===== config.mk =====
export PLATFORM = asap7
export DESIGN_NAME = rca_pipelined_flat
export DESIGN_NICKNAME = d
export VERILOG_FILES = /design/src/rtl/rca_pipelined_if.sv /design/src/rtl/rca_pipelined.sv /design/src/flat_wrapper.sv
export SDC_FILE = /design/constraint.sdc
export NUM_CORES = 1
export LEC_CHECK = 0
export ABC_AREA = 1
export BUFFER_PORTS_ARGS = -buffer_cell BUFx2_ASAP7_75t_R
export CORE_MARGIN = 1.2
export CORE_UTILIZATION = 45
export CORNER = WC
export DETAILED_ROUTE_END_ITERATION = 10
export PLACE_DENSITY = 0.62
export SLEW_MARGIN = 40
export SYNTH_ARGS = -nofsm -noshare
export SYNTH_HDL_FRONTEND = slang
export SYNTH_SLANG_ARGS = --single-unit

===== constraint.sdc =====
# times in ps, capacitances in fF
create_clock -name iClk -period 1040 [get_ports iClk]
set_input_delay 208 -clock iClk [delete_from_list [all_inputs] [get_ports iClk]]
set_output_delay 208 -clock iClk [all_outputs]
set_load 1 [all_outputs]

===== src/rtl/rca_pipelined_if.sv =====
// Handshake and data bundle for rca_pipelined.
// The master drives operands and downstream ready. The slave is the adder.
interface rca_pipelined_if #(
  parameter int unsigned WIDTH = 32
);
  logic             iValid;
  logic             oReady;
  logic             iSub;
  logic             iC;
  logic [WIDTH-1:0] iA;
  logic [WIDTH-1:0] iB;
  logic             oValid;
  logic             iReady;
  logic [WIDTH-1:0] oS;
  logic             oC;
  logic             oV;

  modport master (
    output iValid, iSub, iC, iA, iB, iReady,
    input  oReady, oValid, oS, oC, oV
  );

  modport slave (
    input  iValid, iSub, iC, iA, iB, iReady,
    output oReady, oValid, oS, oC, oV
  );
endinterface


===== src/rtl/rca_pipelined.sv =====
// Pipelined ripple-carry add/subtract.
// The WIDTH-bit add is split into STAGES chunks of CW bits. Stage k adds chunk k
// and registers its carry for stage k+1. Operands travel alongside the partial
// sum, so the last stage holds a fully aligned result. All stages stall together
// whenever the output is full and downstream is not ready.
module rca_pipelined #(
  parameter int unsigned WIDTH  = 32,
  parameter int unsigned STAGES = 4
) (
  input logic            iClk,
  input logic            iRst_n,
  rca_pipelined_if.slave bus
);
  localparam int unsigned CW = WIDTH / STAGES;

  logic adv;

  // Per-stage registers. Entry k is the output of stage k.
  logic [STAGES-1:0] vld_q;
  logic [STAGES-1:0] c_q;
  logic [WIDTH-1:0]  a_q [STAGES];
  logic [WIDTH-1:0]  b_q [STAGES];
  logic [WIDTH-1:0]  s_q [STAGES];
  logic              ov_q;

  // Per-stage inputs and next-state values.
  logic [STAGES-1:0] vld_in;
  logic [STAGES-1:0] c_in;
  logic [STAGES-1:0] c_d;
  logic [WIDTH-1:0]  a_in [STAGES];
  logic [WIDTH-1:0]  b_in [STAGES];
  logic [WIDTH-1:0]  s_in [STAGES];
  logic [WIDTH-1:0]  s_d  [STAGES];
  logic [CW:0]       chunk;
  logic              msb_cin;
  logic              ov_d;

  // Global advance: the pipeline moves unless the output is stuck.
  assign adv        = ~vld_q[STAGES-1] | bus.iReady;
  assign bus.oReady = adv;

  assign bus.oValid = vld_q[STAGES-1];
  assign bus.oS     = s_q[STAGES-1];
  assign bus.oC     = c_q[STAGES-1];
  assign bus.oV     = ov_q;

  // Route each stage's inputs: stage 0 from the bus, others from the previous stage.
  always_comb begin
    vld_in[0] = bus.iValid;
    a_in[0]   = bus.iA;
    b_in[0]   = bus.iSub ? ~bus.iB : bus.iB;
    s_in[0]   = '0;
    c_in[0]   = bus.iC;
    for (int k = 1; k < STAGES; k++) begin
      vld_in[k] = vld_q[k-1];
      a_in[k]   = a_q[k-1];
      b_in[k]   = b_q[k-1];
      s_in[k]   = s_q[k-1];
      c_in[k]   = c_q[k-1];
    end
  end

  // Chunk adders: stage k replaces chunk k of the travelling partial sum.
  always_comb begin
    chunk   = '0;
    msb_cin = 1'b0;
    ov_d    = 1'b0;
    for (int k = 0; k < STAGES; k++) begin
      chunk = {1'b0, a_in[k][k*CW +: CW]} + {1'b0, b_in[k][k*CW +: CW]}
            + {{CW{1'b0}}, c_in[k]};
      s_d[k]              = s_in[k];
      s_d[k][k*CW +: CW]  = chunk[CW-1:0];
      c_d[k]              = chunk[CW];
    end
    // Carry into the MSB recovered from the MSB sum bit; overflow = cin ^ cout.
    msb_cin = s_d[STAGES-1][WIDTH-1] ^ a_in[STAGES-1][WIDTH-1] ^ b_in[STAGES-1][WIDTH-1];
    ov_d    = msb_cin ^ c_d[STAGES-1];
  end

  // Stage registers: shift on advance; data only loads for valid slots so bubbles
  // leave the previous contents (and thus the output data) untouched.
  always_ff @(posedge iClk or negedge iRst_n) begin
    if (!iRst_n) begin
      vld_q <= '0;
      c_q   <= '0;
      ov_q  <= 1'b0;
      for (int k = 0; k < STAGES; k++) begin
        a_q[k] <= '0;
        b_q[k] <= '0;
        s_q[k] <= '0;
      end
    end else if (adv) begin
      vld_q <= vld_in;
      for (int k = 0; k < STAGES; k++) begin
        if (vld_in[k]) begin
          a_q[k] <= a_in[k];
          b_q[k] <= b_in[k];
          s_q[k] <= s_d[k];
          c_q[k] <= c_d[k];
        end
      end
      if (vld_in[STAGES-1]) begin
        ov_q <= ov_d;
      end
    end
  end
endmodule


===== src/flat_wrapper.sv =====
// flat-port wrapper written by rule: the top's interface ports become plain ports
module rca_pipelined_flat 
#(
  parameter int unsigned WIDTH  = 32,
  parameter int unsigned STAGES = 4
)
  (iClk, iRst_n, bus_iValid, bus_iSub, bus_iC, bus_iA, bus_iB, bus_iReady, bus_oReady, bus_oValid, bus_oS, bus_oC, bus_oV);
  rca_pipelined_if #(.WIDTH(WIDTH)) bus_i ();
  input logic iClk;
  input logic iRst_n;
  input wire logic [$bits(bus_i.iValid)-1:0] bus_iValid;
  input wire logic [$bits(bus_i.iSub)-1:0] bus_iSub;
  input wire logic [$bits(bus_i.iC)-1:0] bus_iC;
  input wire logic [$bits(bus_i.iA)-1:0] bus_iA;
  input wire logic [$bits(bus_i.iB)-1:0] bus_iB;
  input wire logic [$bits(bus_i.iReady)-1:0] bus_iReady;
  output wire logic [$bits(bus_i.oReady)-1:0] bus_oReady;
  output wire logic [$bits(bus_i.oValid)-1:0] bus_oValid;
  output wire logic [$bits(bus_i.oS)-1:0] bus_oS;
  output wire logic [$bits(bus_i.oC)-1:0] bus_oC;
  output wire logic [$bits(bus_i.oV)-1:0] bus_oV;
  assign bus_i.iValid = bus_iValid;
  assign bus_i.iSub = bus_iSub;
  assign bus_i.iC = bus_iC;
  assign bus_i.iA = bus_iA;
  assign bus_i.iB = bus_iB;
  assign bus_i.iReady = bus_iReady;
  assign bus_oReady = bus_i.oReady;
  assign bus_oValid = bus_i.oValid;
  assign bus_oS = bus_i.oS;
  assign bus_oC = bus_i.oC;
  assign bus_oV = bus_i.oV;
  rca_pipelined #(.WIDTH(WIDTH), .STAGES(STAGES)) u_core (.iClk(iClk), .iRst_n(iRst_n), .bus(bus_i));
endmodule

# Yosys cells after proc, flatten, opt, wreduce, memory -nomap -nowiden

Cells that the tools add are included.
W data, S select, Z words.

Reduce and logical (&&, ||, !) cells: 4
Mux-type cells: 1
$add $sub $neg: 8
Bitwise logic cells: 6

Operators with widths:

| operator          | count |
|---|---|
| $add A8 B8 Y9     | 4 |
| $add A9 B1 Y9     | 4 |
| $mux W32          | 1 |
| $not A32 Y32      | 1 |
| $reduce_and A2 Y1 | 4 |
| $xor A1 B1 Y1     | 3 |
| $not A1 Y1        | 1 |
| $or A1 B1 Y1      | 1 |

Logic and storage cells: 35
Output and inout bits: 36
Register bits: 281

# Longest topological paths before layout

Gate-level depths: netlist of run 1.

Depth after elaboration: 5
Depth in mapped cells: 13

# Least setup slack after synthesis of run 1

OpenSTA, ideal clock, no wires.

Path kind: input-to-reg
From: input port bus_iSub
To: register u_core.s_q (netlist bit u_core.s_d[70])
Library setup time: 36.6 ps
Arrival: 655.0 ps
Path buffers: 3
Data required time: 1,003.4 ps
Stages: 13
Setup slack: 348.5 ps
Path through: BUFx12f -> BUFx12f -> BUFx2 -> XOR2x2 -> FAx1 -> INVx1 -> FAx1 -> INVx1 -> NAND3x1 -> OAI21x1 -> AOI21x1 -> XOR2x2 -> AOI21x1

Word-level cells in the longest chain between the ends: 3

Ends and longest elaborated chain:

| what                            | RTL line            | source |
|---|---|---|
| from (decl)                     | flat_wrapper.sv:12  | `input wire logic [$bits(bus_i.iSub)-1:0] bus_iSub;` |
| $mux W32                        | rca_pipelined.sv:51 | `b_in[0] = bus.iSub ? ~bus.iB : bus.iB;` |
| $add A8 B8 Y9                   | rca_pipelined.sv:69 | `chunk = {1'b0, a_in[k][k*CW +: CW]} + {1'b0, b_in[k][k*CW +: CW]}` |
| $add A9 B1 Y9                   | rca_pipelined.sv:70 | `+ {{CW{1'b0}}, c_in[k]};` |
| to (signal, indexed assignment) | rca_pipelined.sv:98 | `s_q[k] <= s_d[k];` |
| to (decl)                       | rca_pipelined.sv:23 | `logic [WIDTH-1:0] s_q [STAGES];` |

Every way passes these cells.
A chain may end at the register's enable or synchronous reset.

# Final worst setup path of run 1

From: register u_core.vld_q[3]
To: output port bus_oReady

Word-level cells in the longest chain between the ends: 2

Ends and longest elaborated chain:

| what                   | RTL line            | source |
|---|---|---|
| from (decl)            | rca_pipelined.sv:19 | `logic [STAGES-1:0] vld_q;` |
| from (signal assigned) | rca_pipelined.sv:93 | `vld_q <= vld_in;` |
| $not A1 Y1             | rca_pipelined.sv:39 | `assign adv = ~vld_q[STAGES-1] \| bus.iReady;` |
| $or A1 B1 Y1           | rca_pipelined.sv:39 |  |
| to (decl)              | flat_wrapper.sv:17  | `output wire logic [$bits(bus_i.oReady)-1:0] bus_oReady;` |

Every way passes these cells.

==> results of run 1 <==
-- critical path, delay by kind of cell, from the launching register on --
family	cells	cell delay, ps
buffers and inverters	3	203
flip-flops	1	102
AND/OR/NAND/NOR	1	35
-- registers in the layout (all words and copies together) (netlist names) --
| signal | cells |
|---|---|
| u_core.b_in | 48 |
| u_core.vld_q | 4 |
| u_core.bus.oS | 32 |
| u_core.c_q | 4 |
| u_core.bus.oV | 1 |
| u_core.s_d | 48 |
| u_core.a_in | 48 |
-- power groups by stage --
stage	logic, mW	registers, mW	clock network [mW]
final	0.369	0.319	0.132
after global routing	0.393	0.324	0.139
after CTS	0.367	0.319	0.134
after detailed placement	0.366	0.323	0
after global placement	0.358	0.322	0
after floorplan	0.316	0.312	0
-- routing by layer --
| layer | share of wire (%) | GRT usage [%] |
|---|---|---|
| M3 | 46 | 13.8 |
| M2 | 44 | 19.5 |
| M6 | 0 | 0 |
| M7 | 0 | 0 |
| M4 | 7.2 | 2.17 |
| M5 | 3.2 | 2.21 |
-- how the worst max path moves through the flow --
stage | from | end | slack [ps] | cells after the start
5_1_grt | u_core.vld_q[3] | bus_oReady | 342 | 4
2_1_floorplan | bus_iSub | u_core.s_d[70] | 348 | 13
3_3_place_gp | bus_iSub | u_core.s_d[70] | 348 | 10
4_1_cts | u_core.vld_q[3] | bus_oReady | 359 | 4
3_5_place_dp | bus_iSub | u_core.s_d[70] | 341 | 10
6_report | u_core.vld_q[3] | bus_oReady | 364 | 4
-- logic make-up after synthesis --
family / after synthesis / synth area share, %
compound gates: 246 / 17.5
xor+xnor: 59 / 6.83
fa+ha+maj: 15 / 1.95
buf+inv: 172 / 6.62
flops: 185 / 50.6
other cells: 1 / 0.0316
simple gates: 259 / 16.5
-- layout by cell type (no fill, tap or decap), types with 12 or more instances in the layout --
cell	synthesis	final
XOR2x2	47	47
XNOR2x2	12	12
BUFx10	0	17
OA21x2	16	16
DFFASRHQNx1	185	185
NOR2x1	155	155
NAND2x1	51	51
INVx1	130	128
AO21x1	152	152
BUFx2	35	108
AND2x2	30	30
OAI21x1	35	35
AOI21x1	33	33
TIEHIx1	1	185
-- per-stage QoR --
stage,std cells,power [mW],instance area (µm²)
3_5_place_dp,1328,0.688,157
2_1_floorplan,1121,0.628,147
4_1_cts,1360,0.820,163
5_1_grt,1369,0.856,165
3_3_place_gp,1324,0.680,156
6_report,1369,0.819,165
-- final cells by class --
cell class	count	area, µm²	area share [%]
tap	128	3.73	2.26
sequential	185	70.1	42.5
multi-input combinational	579	59.2	35.9
inverter	131	5.79	3.51
tie	185	8.09	4.90
clock inverter	14	2.61	1.58
timing repair buffer	129	11.8	7.18
clock buffer	18	3.57	2.16
==> impl_metrics.toml, run 1 <==
[job]
cap_violations = 0

[die]
pin_count = 106
initial_core_util_pct = 45.8
die_w_um = 19.9
die_area_um2 = 398
row_count = 64
coreArea_um2 = 302
die_h_um = 19.9

[layout]
finalNetCount = 1308
final_layout_size_suffix_gt1_share_pct = 22.7
diodes = 0
fin_util_pct = 54.6
num-fill-cells = 1652
syn2layout_area_growth_pct = 19.1

[drt]
drc = 0
m4_length_um = 168
drt-total-wl_mm = 2.35
dr_wl_m3_mm = 1.07
drt_first_pass_iters = 4
vias = 8314
wl_per_cell_um = 1.71
vias_per_cell = 6.07
wl_m2_mm = 1.03
drtIter0Drc = 185
ant_nets = 0

[clock_tree]
cts_tree = "built"
cts_resized = 0
cts_setup_buffers = 0
clk_latency_ps = 128
cts-buffers-inserted = 17
cts_sinks = 185
postCtsHoldBufs = 0
cts_root_buffer = "BUFx4"
htree_levels = 4
clk_pin_slew_ps = 27
cts_buffer_depth = 2

[timing]
slew_headroom_pct = 48.8
max_slew.worst_pin.slew_ps = 164
hold_viol_final = 0
worst_clock_skew_ps = 10.0
fmax_mhz = 1480
finalSetupViolCount = 0
rsz0062_at_grt = "no"
finalCritPeriodShare_pct = 65.0
drv_slew = 0
fin_tns_setup_ps = 0
layout_setup_ws_ps = 364
fin_crit_ps = 676
hold_slack_ps = 77.1

[logic_synthesis]
synth_most_common_cell = "DFFASRHQNx1"
syn-mean-instance-area_um2 = 0.148
synth_seq_area_share_pct = 50.6
yosysTopAreaCell = "DFFASRHQNx1"
syn_area_um2 = 139
ys_types = 29
synthArstFlopShare_pct = 100
synth_area_leaders = "DFFASRHQNx1 (51%), NOR2x1 (9.8%), AO21x1 (9.6%)"
yosysWarningCount = 1
synth_seq_cells = 185
synthTopCellsByCount = "DFFASRHQNx1 (185), NOR2x1 (155), AO21x1 (152)"
syn-instance-count = 937
ys.flop_type = "DFFASRHQNx1"
synth_top_area_share_pct = 50.6

[worst_hold_path]
hp-class = "flip-flop to flip-flop"
min_to = "u_core.a_in[26]"
worstHoldStart = "u_core.a_in[58]"
whs_path_depth = 1

[global_route]
first_global_vias = 7876
grtUsageTotal_pct = 7.61
grt_max_degree = 74
grt_overflow = 0
grt_pass1_wl_mm = 3.92

[setup_path]
cpPeakStageDelay_ps = 102
regToRegEndpoint = "u_core.a_in[82]"
end_kind = "output pin"
reg2reg_from = "u_core.vld_q[3]"
r2r_slack_ps = 489
worstPathRequired_ps = 832
crit_chain = "NOR2x1 > BUFx2 > INVx1 > BUFx2"
arrival_ps = 468
crit_slowest_cell = "DFFASRHQNx1"
worstSetupPathType = "flip-flop to output pin"
start_kind = "flip-flop"
rr_worst_depth = 7
crit_path_frequent_cell = "BUFx2"
worst-path-max-fanout = 14

[power]
p_leak_nw = 1430
p_comb_share_pct = 45.0
p_int_mw = 0.509
pwr-share-seq_pct = 38.9
power_density_nw_per_um2 = 4960
switching_share_pct = 37.6
clkPwrFrac_pct = 16.1
irDropWorstVdd_mv = 1.39
switchingPower_mw = 0.308

[status]
status = "completed"

[place]
gp_congestion = 0.520
pre_cts_ws_ps = 341
dp_hpwl_mm = 1.75
port_buffers = 105
(Power assumes the default switching activity.)
==> inputs of run 2 (changes only) <==
- ABC_AREA: 1 -> 0
- PLACE_DENSITY: 0.62 -> 0.65
- clock period: 1040 -> 601 ps (I/O delays scaled with it)
==> impl_metrics.toml, run 2 <==
[place]
gp_congestion = 0.543
pre_cts_ws_ps = -3.55
dpl_cell_area_um2 = 157
dp_hpwl_mm = 1.68
port_buffers = 105
placed_cells = 1264

[drt]
wl_per_cell_um = 1.71
vias_per_cell = 6.29
dr_wl_m3_um = 997
wl_m2_mm = 1.00
vias = 8222
drt-total-wl_mm = 2.24
drc = 0
drt_first_pass_iters = 3
m4_length_um = 174
ant_nets = 0
drtIter0Drc = 229

[layout]
regArea_um2 = 70.1
num-fill-cells = 1657
finalNetCount = 1247
layout_common_cells = "DFFASRHQNx1 (185), TIEHIx1 (185), BUFx2 (129)"
final_cells = 1308
syn2layout_area_growth_pct = 18.7
multi_input_comb_area_um2 = 61.5
diodes = 0
final_cell_area_um2 = 165
fin_util_pct = 54.4
final_layout_size_suffix_gt1_share_pct = 40.3

[clock_tree]
htree_levels = 4
cts_tree = "built"
clk_latency_ps = 129
clk_pin_slew_ps = 26
cts_sinks = 185
cts_buffer_depth = 2
cts-buffers-inserted = 17
cts_root_buffer = "BUFx4"

[timing]
slew_headroom_pct = 45.4
fmax_mhz = 1680
finalCritPeriodShare_pct = 99.3
fin_crit_ps = 597
finalSetupViolCount = 0
fin_tns_setup_ps = 0
layout_setup_ws_ps = 4.13
drv_slew = 0
hold_viol_final = 0
max_slew.worst_pin.slew_ps = 175
worst_clock_skew_ps = 8.69
rsz0062_at_grt = "yes"
hold_slack_ps = 14.4

[global_route]
grt_max_degree = 94
first_global_vias = 7539
grtUsageTotal_pct = 6.94
grt_overflow = 0
grt_pass1_wl_mm = 3.68

[logic_synthesis]
synthArstFlopShare_pct = 100
synth_seq_cells = 185
ys.flop_type = "DFFASRHQNx1"
ys_types = 34
syn_area_um2 = 139
synth_most_common_cell = "DFFASRHQNx1"
synth_seq_area_share_pct = 50.6
syn-mean-instance-area_um2 = 0.161
syn-instance-count = 863
yosysWarningCount = 1
synth_area_leaders = "DFFASRHQNx1 (51%), AOI21x1 (6.4%), OA21x2 (6.0%)"
synthTopCellsByCount = "DFFASRHQNx1 (185), NAND2x1 (86), OA21x2 (82)"
yosysTopAreaCell = "DFFASRHQNx1"
synth_top_area_share_pct = 50.6

[setup_path]
r2r_slack_ps = 4
worst-path-max-fanout = 2
end_kind = "flip-flop"
worstSetupPathType = "flip-flop to flip-flop"
endpoint = "u_core.bus.oV"
start_kind = "flip-flop"
rr_worst_depth = 12
arrival_ps = 692
regToRegEndpoint = "u_core.bus.oV"
reg2reg_from = "u_core.a_in[24]"
critPathLaunch = "u_core.a_in[24]"
worstPathRequired_ps = 696

[die]
coreArea_um2 = 302
die_area_um2 = 398
initial_core_util_pct = 45.9
die_w_um = 20.0
die_h_um = 20.0
row_count = 64
pin_count = 106

[power]
switching_share_pct = 33.4
p_int_mw = 0.922
switchingPower_mw = 0.464
p_leak_nw = 1490
irDropWorstVdd_mv = 2.85
p_comb_share_pct = 43.1
clkPwrFrac_pct = 16.4
power_density_nw_per_um2 = 8430
pwr-share-seq_pct = 40.6
finalPower_mw = 1.39

[status]
status = "completed"

[worst_hold_path]
hp-class = "primary input to asynchronous set/reset pin"

[job]
cap_violations = 0
## run 2: changes by cell type after synthesis, sizes merged, moves of 26 or more
cell and delta:
INV -61, NOR2 -124, AO21 -111, OAI21 -33
MAJ +26, NAND2 +36, AOI21 +43, AND2 +46
OA21 +66
## run 2: cell families after synthesis
kind of cell | Yosys count | synth area share (%)
xor gates and xnor gates | 74 | 8.56
adders and majority gates | 41 | 4.41
other | 1 | 0.0315
and+or+nand+nor | 219 | 13.9
buffers and inverters | 118 | 5.03
DFF | 185 | 50.6
AOI/OAI and AO/OA | 225 | 17.5
## run 2: worst min path at each step
stage	cells after the start	endpoint	slack [ps]
after CTS	2	u_core.a_in[92]	16
after global routing	2	u_core.bus.oS[17]	6
after detailed placement	1	u_core.a_in[61]	83
after global placement	1	u_core.a_in[62]	83
final	2	u_core.bus.oS[19]	14
after floorplan	1	u_core.s_d[66]	79
## run 2: worst max-delay path, cell delays in order (launching register included)
cell and delay, ps:
DFFASRHQNx1 96, INVx2 26, FAx1 37, MAJx2 49
MAJx2 45, INVx2 15, FAx1 31, MAJx2 52
MAJx2 45, MAJx2 44, MAJx2 47, XOR2x2 51
AO21x1 26
## run 2: layout make-up
type                            count  area share (%)
Timing Repair Buffer              149            7.46
Tie cell                          185            4.92
Tap cell                          128            2.27
Sequential cell                   185            42.6
Inverter                           70            1.96
Clock inverter                     10           0.859
Multi-Input combinational cell    559            37.4
Clock buffer                       22            2.53
## run 2: power groups by stage
stage | Clock [mW] | Sequential (mW) | Combinational [mW]
final | 0.227 | 0.563 | 0.597
after global routing | 0.239 | 0.572 | 0.633
after CTS | 0.230 | 0.564 | 0.592
after detailed placement | 0 | 0.570 | 0.590
after global placement | 0 | 0.568 | 0.583
after floorplan | 0 | 0.557 | 0.504
## run 2: per-layer routing
| layer | up-vias | global-route usage (%) | part of all wire [%] |
|---|---|---|---|
| M6 | 0 | 0 | 0 |
| M7 | - | 0 | 0 |
| M5 | 0 | 2.08 | 2.9 |
| M1 | 3188 | - | - |
| M4 | 64 | 2.40 | 7.8 |
| M2 | 4646 | 17.7 | 45 |
| M3 | 324 | 12.2 | 44 |
## run 2: timing repair
item,4_1_cts,5_1_grt
pin swaps,3,2
gates resized for setup,2,2
setup buffers,1,4
hold buffers,0,1
hold endpoints to repair,0,14
endpoints found under the setup margin,1,2
==> inputs of run 3 (changes only) <==
- SETUP_SLACK_MARGIN: not set -> 5.0
==> impl_metrics.toml, run 3 (same netlist as run 2, synthesis figures left out) <==
[global_route]
grt.m2_usage_pct = 17.7
first_global_vias = 7539
busiest_layer = "M2"
grtUsageTotal_pct = 6.94
use_m3_pct = 12.2
grt_pass1_wl_mm = 3.68
grt_max_degree = 94
grt_overflow = 0
gr-usage-m4_pct = 2.40

[place]
dp_hpwl_mm = 1.68
placed_cells = 1264
gp_congestion = 0.543
port_buffers = 105
dpl_cell_area_um2 = 157

[drt]
wl_m2_mm = 1.00
dr_wl_m3_um = 995
drtIter0Drc = 225
drc = 0
drt_first_pass_iters = 3
m4_length_um = 177
ant_nets = 0
wl_per_cell_um = 1.71
vias_per_cell = 6.30
vias = 8239
drt-total-wl_mm = 2.24

[clock_tree]
cts_tree = "built"
clk_latency_ps = 128
cts_sinks = 185
clk_pin_slew_ps = 26
cts_root_buffer = "BUFx4"
cts_buffer_depth = 2
htree_levels = 4
cts-buffers-inserted = 17

[timing]
finalSetupViolCount = 0
fmax_mhz = 1680
drv_slew = 0
hold_viol_final = 0
hold_slack_ps = 15.0
slew_headroom_pct = 45.6
fin_crit_ps = 596
max_slew.worst_pin.slew_ps = 174
rsz0062_at_grt = "yes"
worst_clock_skew_ps = 8.70
finalCritPeriodShare_pct = 99.1

[setup_path]
crit_slowest_cell = "DFFASRHQNx1"
rr_worst_depth = 12
worstSetupPathType = "flip-flop to flip-flop"
arrival_ps = 691
crit_chain = "INVx2 > FAx1 > MAJx2 > MAJx2 > INVx2 > FAx1 > MAJx2 > MAJx2 > MAJx2 > MAJx2 > XOR2x2 > AO21x1"
end_kind = "flip-flop"
regToRegEndpoint = "u_core.bus.oV"
start_kind = "flip-flop"
reg2reg_from = "u_core.a_in[24]"
crit_path_frequent_cell = "MAJx2"
r2r_slack_ps = 5
worstPathRequired_ps = 696
worst-path-max-fanout = 2
cpPeakStageDelay_ps = 96

[layout]
final_cells = 1308
final_layout_size_suffix_gt1_share_pct = 40.4
finalNetCount = 1247
syn2layout_area_growth_pct = 18.7
final_cell_area_um2 = 165
num-fill-cells = 1656
diodes = 0
layout_common_cells = "DFFASRHQNx1 (185), TIEHIx1 (185), BUFx2 (129)"

[job]
cap_violations = 0

[power]
p_leak_nw = 1490
power_density_nw_per_um2 = 8430
irDropWorstVdd_mv = 2.85
finalPower_mw = 1.39

[die]
die_h_um = 20.0
coreArea_um2 = 302
row_count = 64
die_area_um2 = 398
initial_core_util_pct = 45.9
pin_count = 106
die_w_um = 20.0

[worst_hold_path]
hp-class = "primary input to asynchronous set/reset pin"

[status]
status = "completed"
==> run 3: routing by layer <==
layer / up-vias / share of wire, %
M4: 66 / 7.9
M2: 4654 / 45
M7: - / 0
M6: 0 / 0
M3: 331 / 44
M5: 0 / 2.9
M1: 3188 / -
==> run 3: layout make-up <==
cell class	count	area (µm²)	area share, %
Timing Repair Buffer	149	12.3	7.46
Inverter	70	3.24	1.97
Sequential cell	185	70.1	42.6
Clock buffer	22	4.17	2.53
Multi-Input combinational cell	559	61.5	37.4
Tap cell	128	3.73	2.27
Clock inverter	10	1.41	0.859
Tie cell	185	8.09	4.92
==> run 3: timing repair <==
item	in CTS	in global routing
setup endpoints to repair	1	2
hold buffers	0	1
cloned	0	0
hold endpoints to repair	0	14
setup buffers	1	4
resized for setup	2	3
pin swaps	4	3
==> run 3: power breakdown <==
group	switching, mW	total (mW)	leakage (nW)	internal, mW
Combinational	0.262	0.597	901	0.334
Sequential	0.0942	0.563	490	0.468
Clock	0.107	0.227	101	0.120
Total	0.464	1.39	1490	0.922
==> run 3: stage by stage <==
stage               utilization, %  setup WS (ps)  TNS (ps)
detailed placement            52.0          -3.55     -3.82
global placement              51.9           4.85         0
finish                        54.4           5.18         0
CTS                           53.9           5.92         0
floorplan                        -          -84.9      -249
global route                  54.4          -11.6     -11.6
==> run 3: how the worst max path moves through the flow <==
stage                     from              to  depth (start not counted)
4_1_cts        u_core.a_in[24]   u_core.bus.oV                         12
2_1_floorplan         bus_iSub  u_core.s_d[70]                         14
6_report       u_core.a_in[24]   u_core.bus.oV                         12
3_3_place_gp   u_core.a_in[24]   u_core.bus.oV                         12
3_5_place_dp   u_core.b_in[24]   u_core.bus.oV                         12
5_1_grt        u_core.a_in[24]   u_core.bus.oV                         12
==> run 3: critical path: cells and delay by family (launching register included) <==
kind | cells | cell delay [ps]
buffers and inverters | 2 | 41
AO/OA/AOI/OAI | 1 | 26
XOR/XNOR | 1 | 50
flip-flops | 1 | 96
adder cells (fa/ha/maj) | 8 | 350
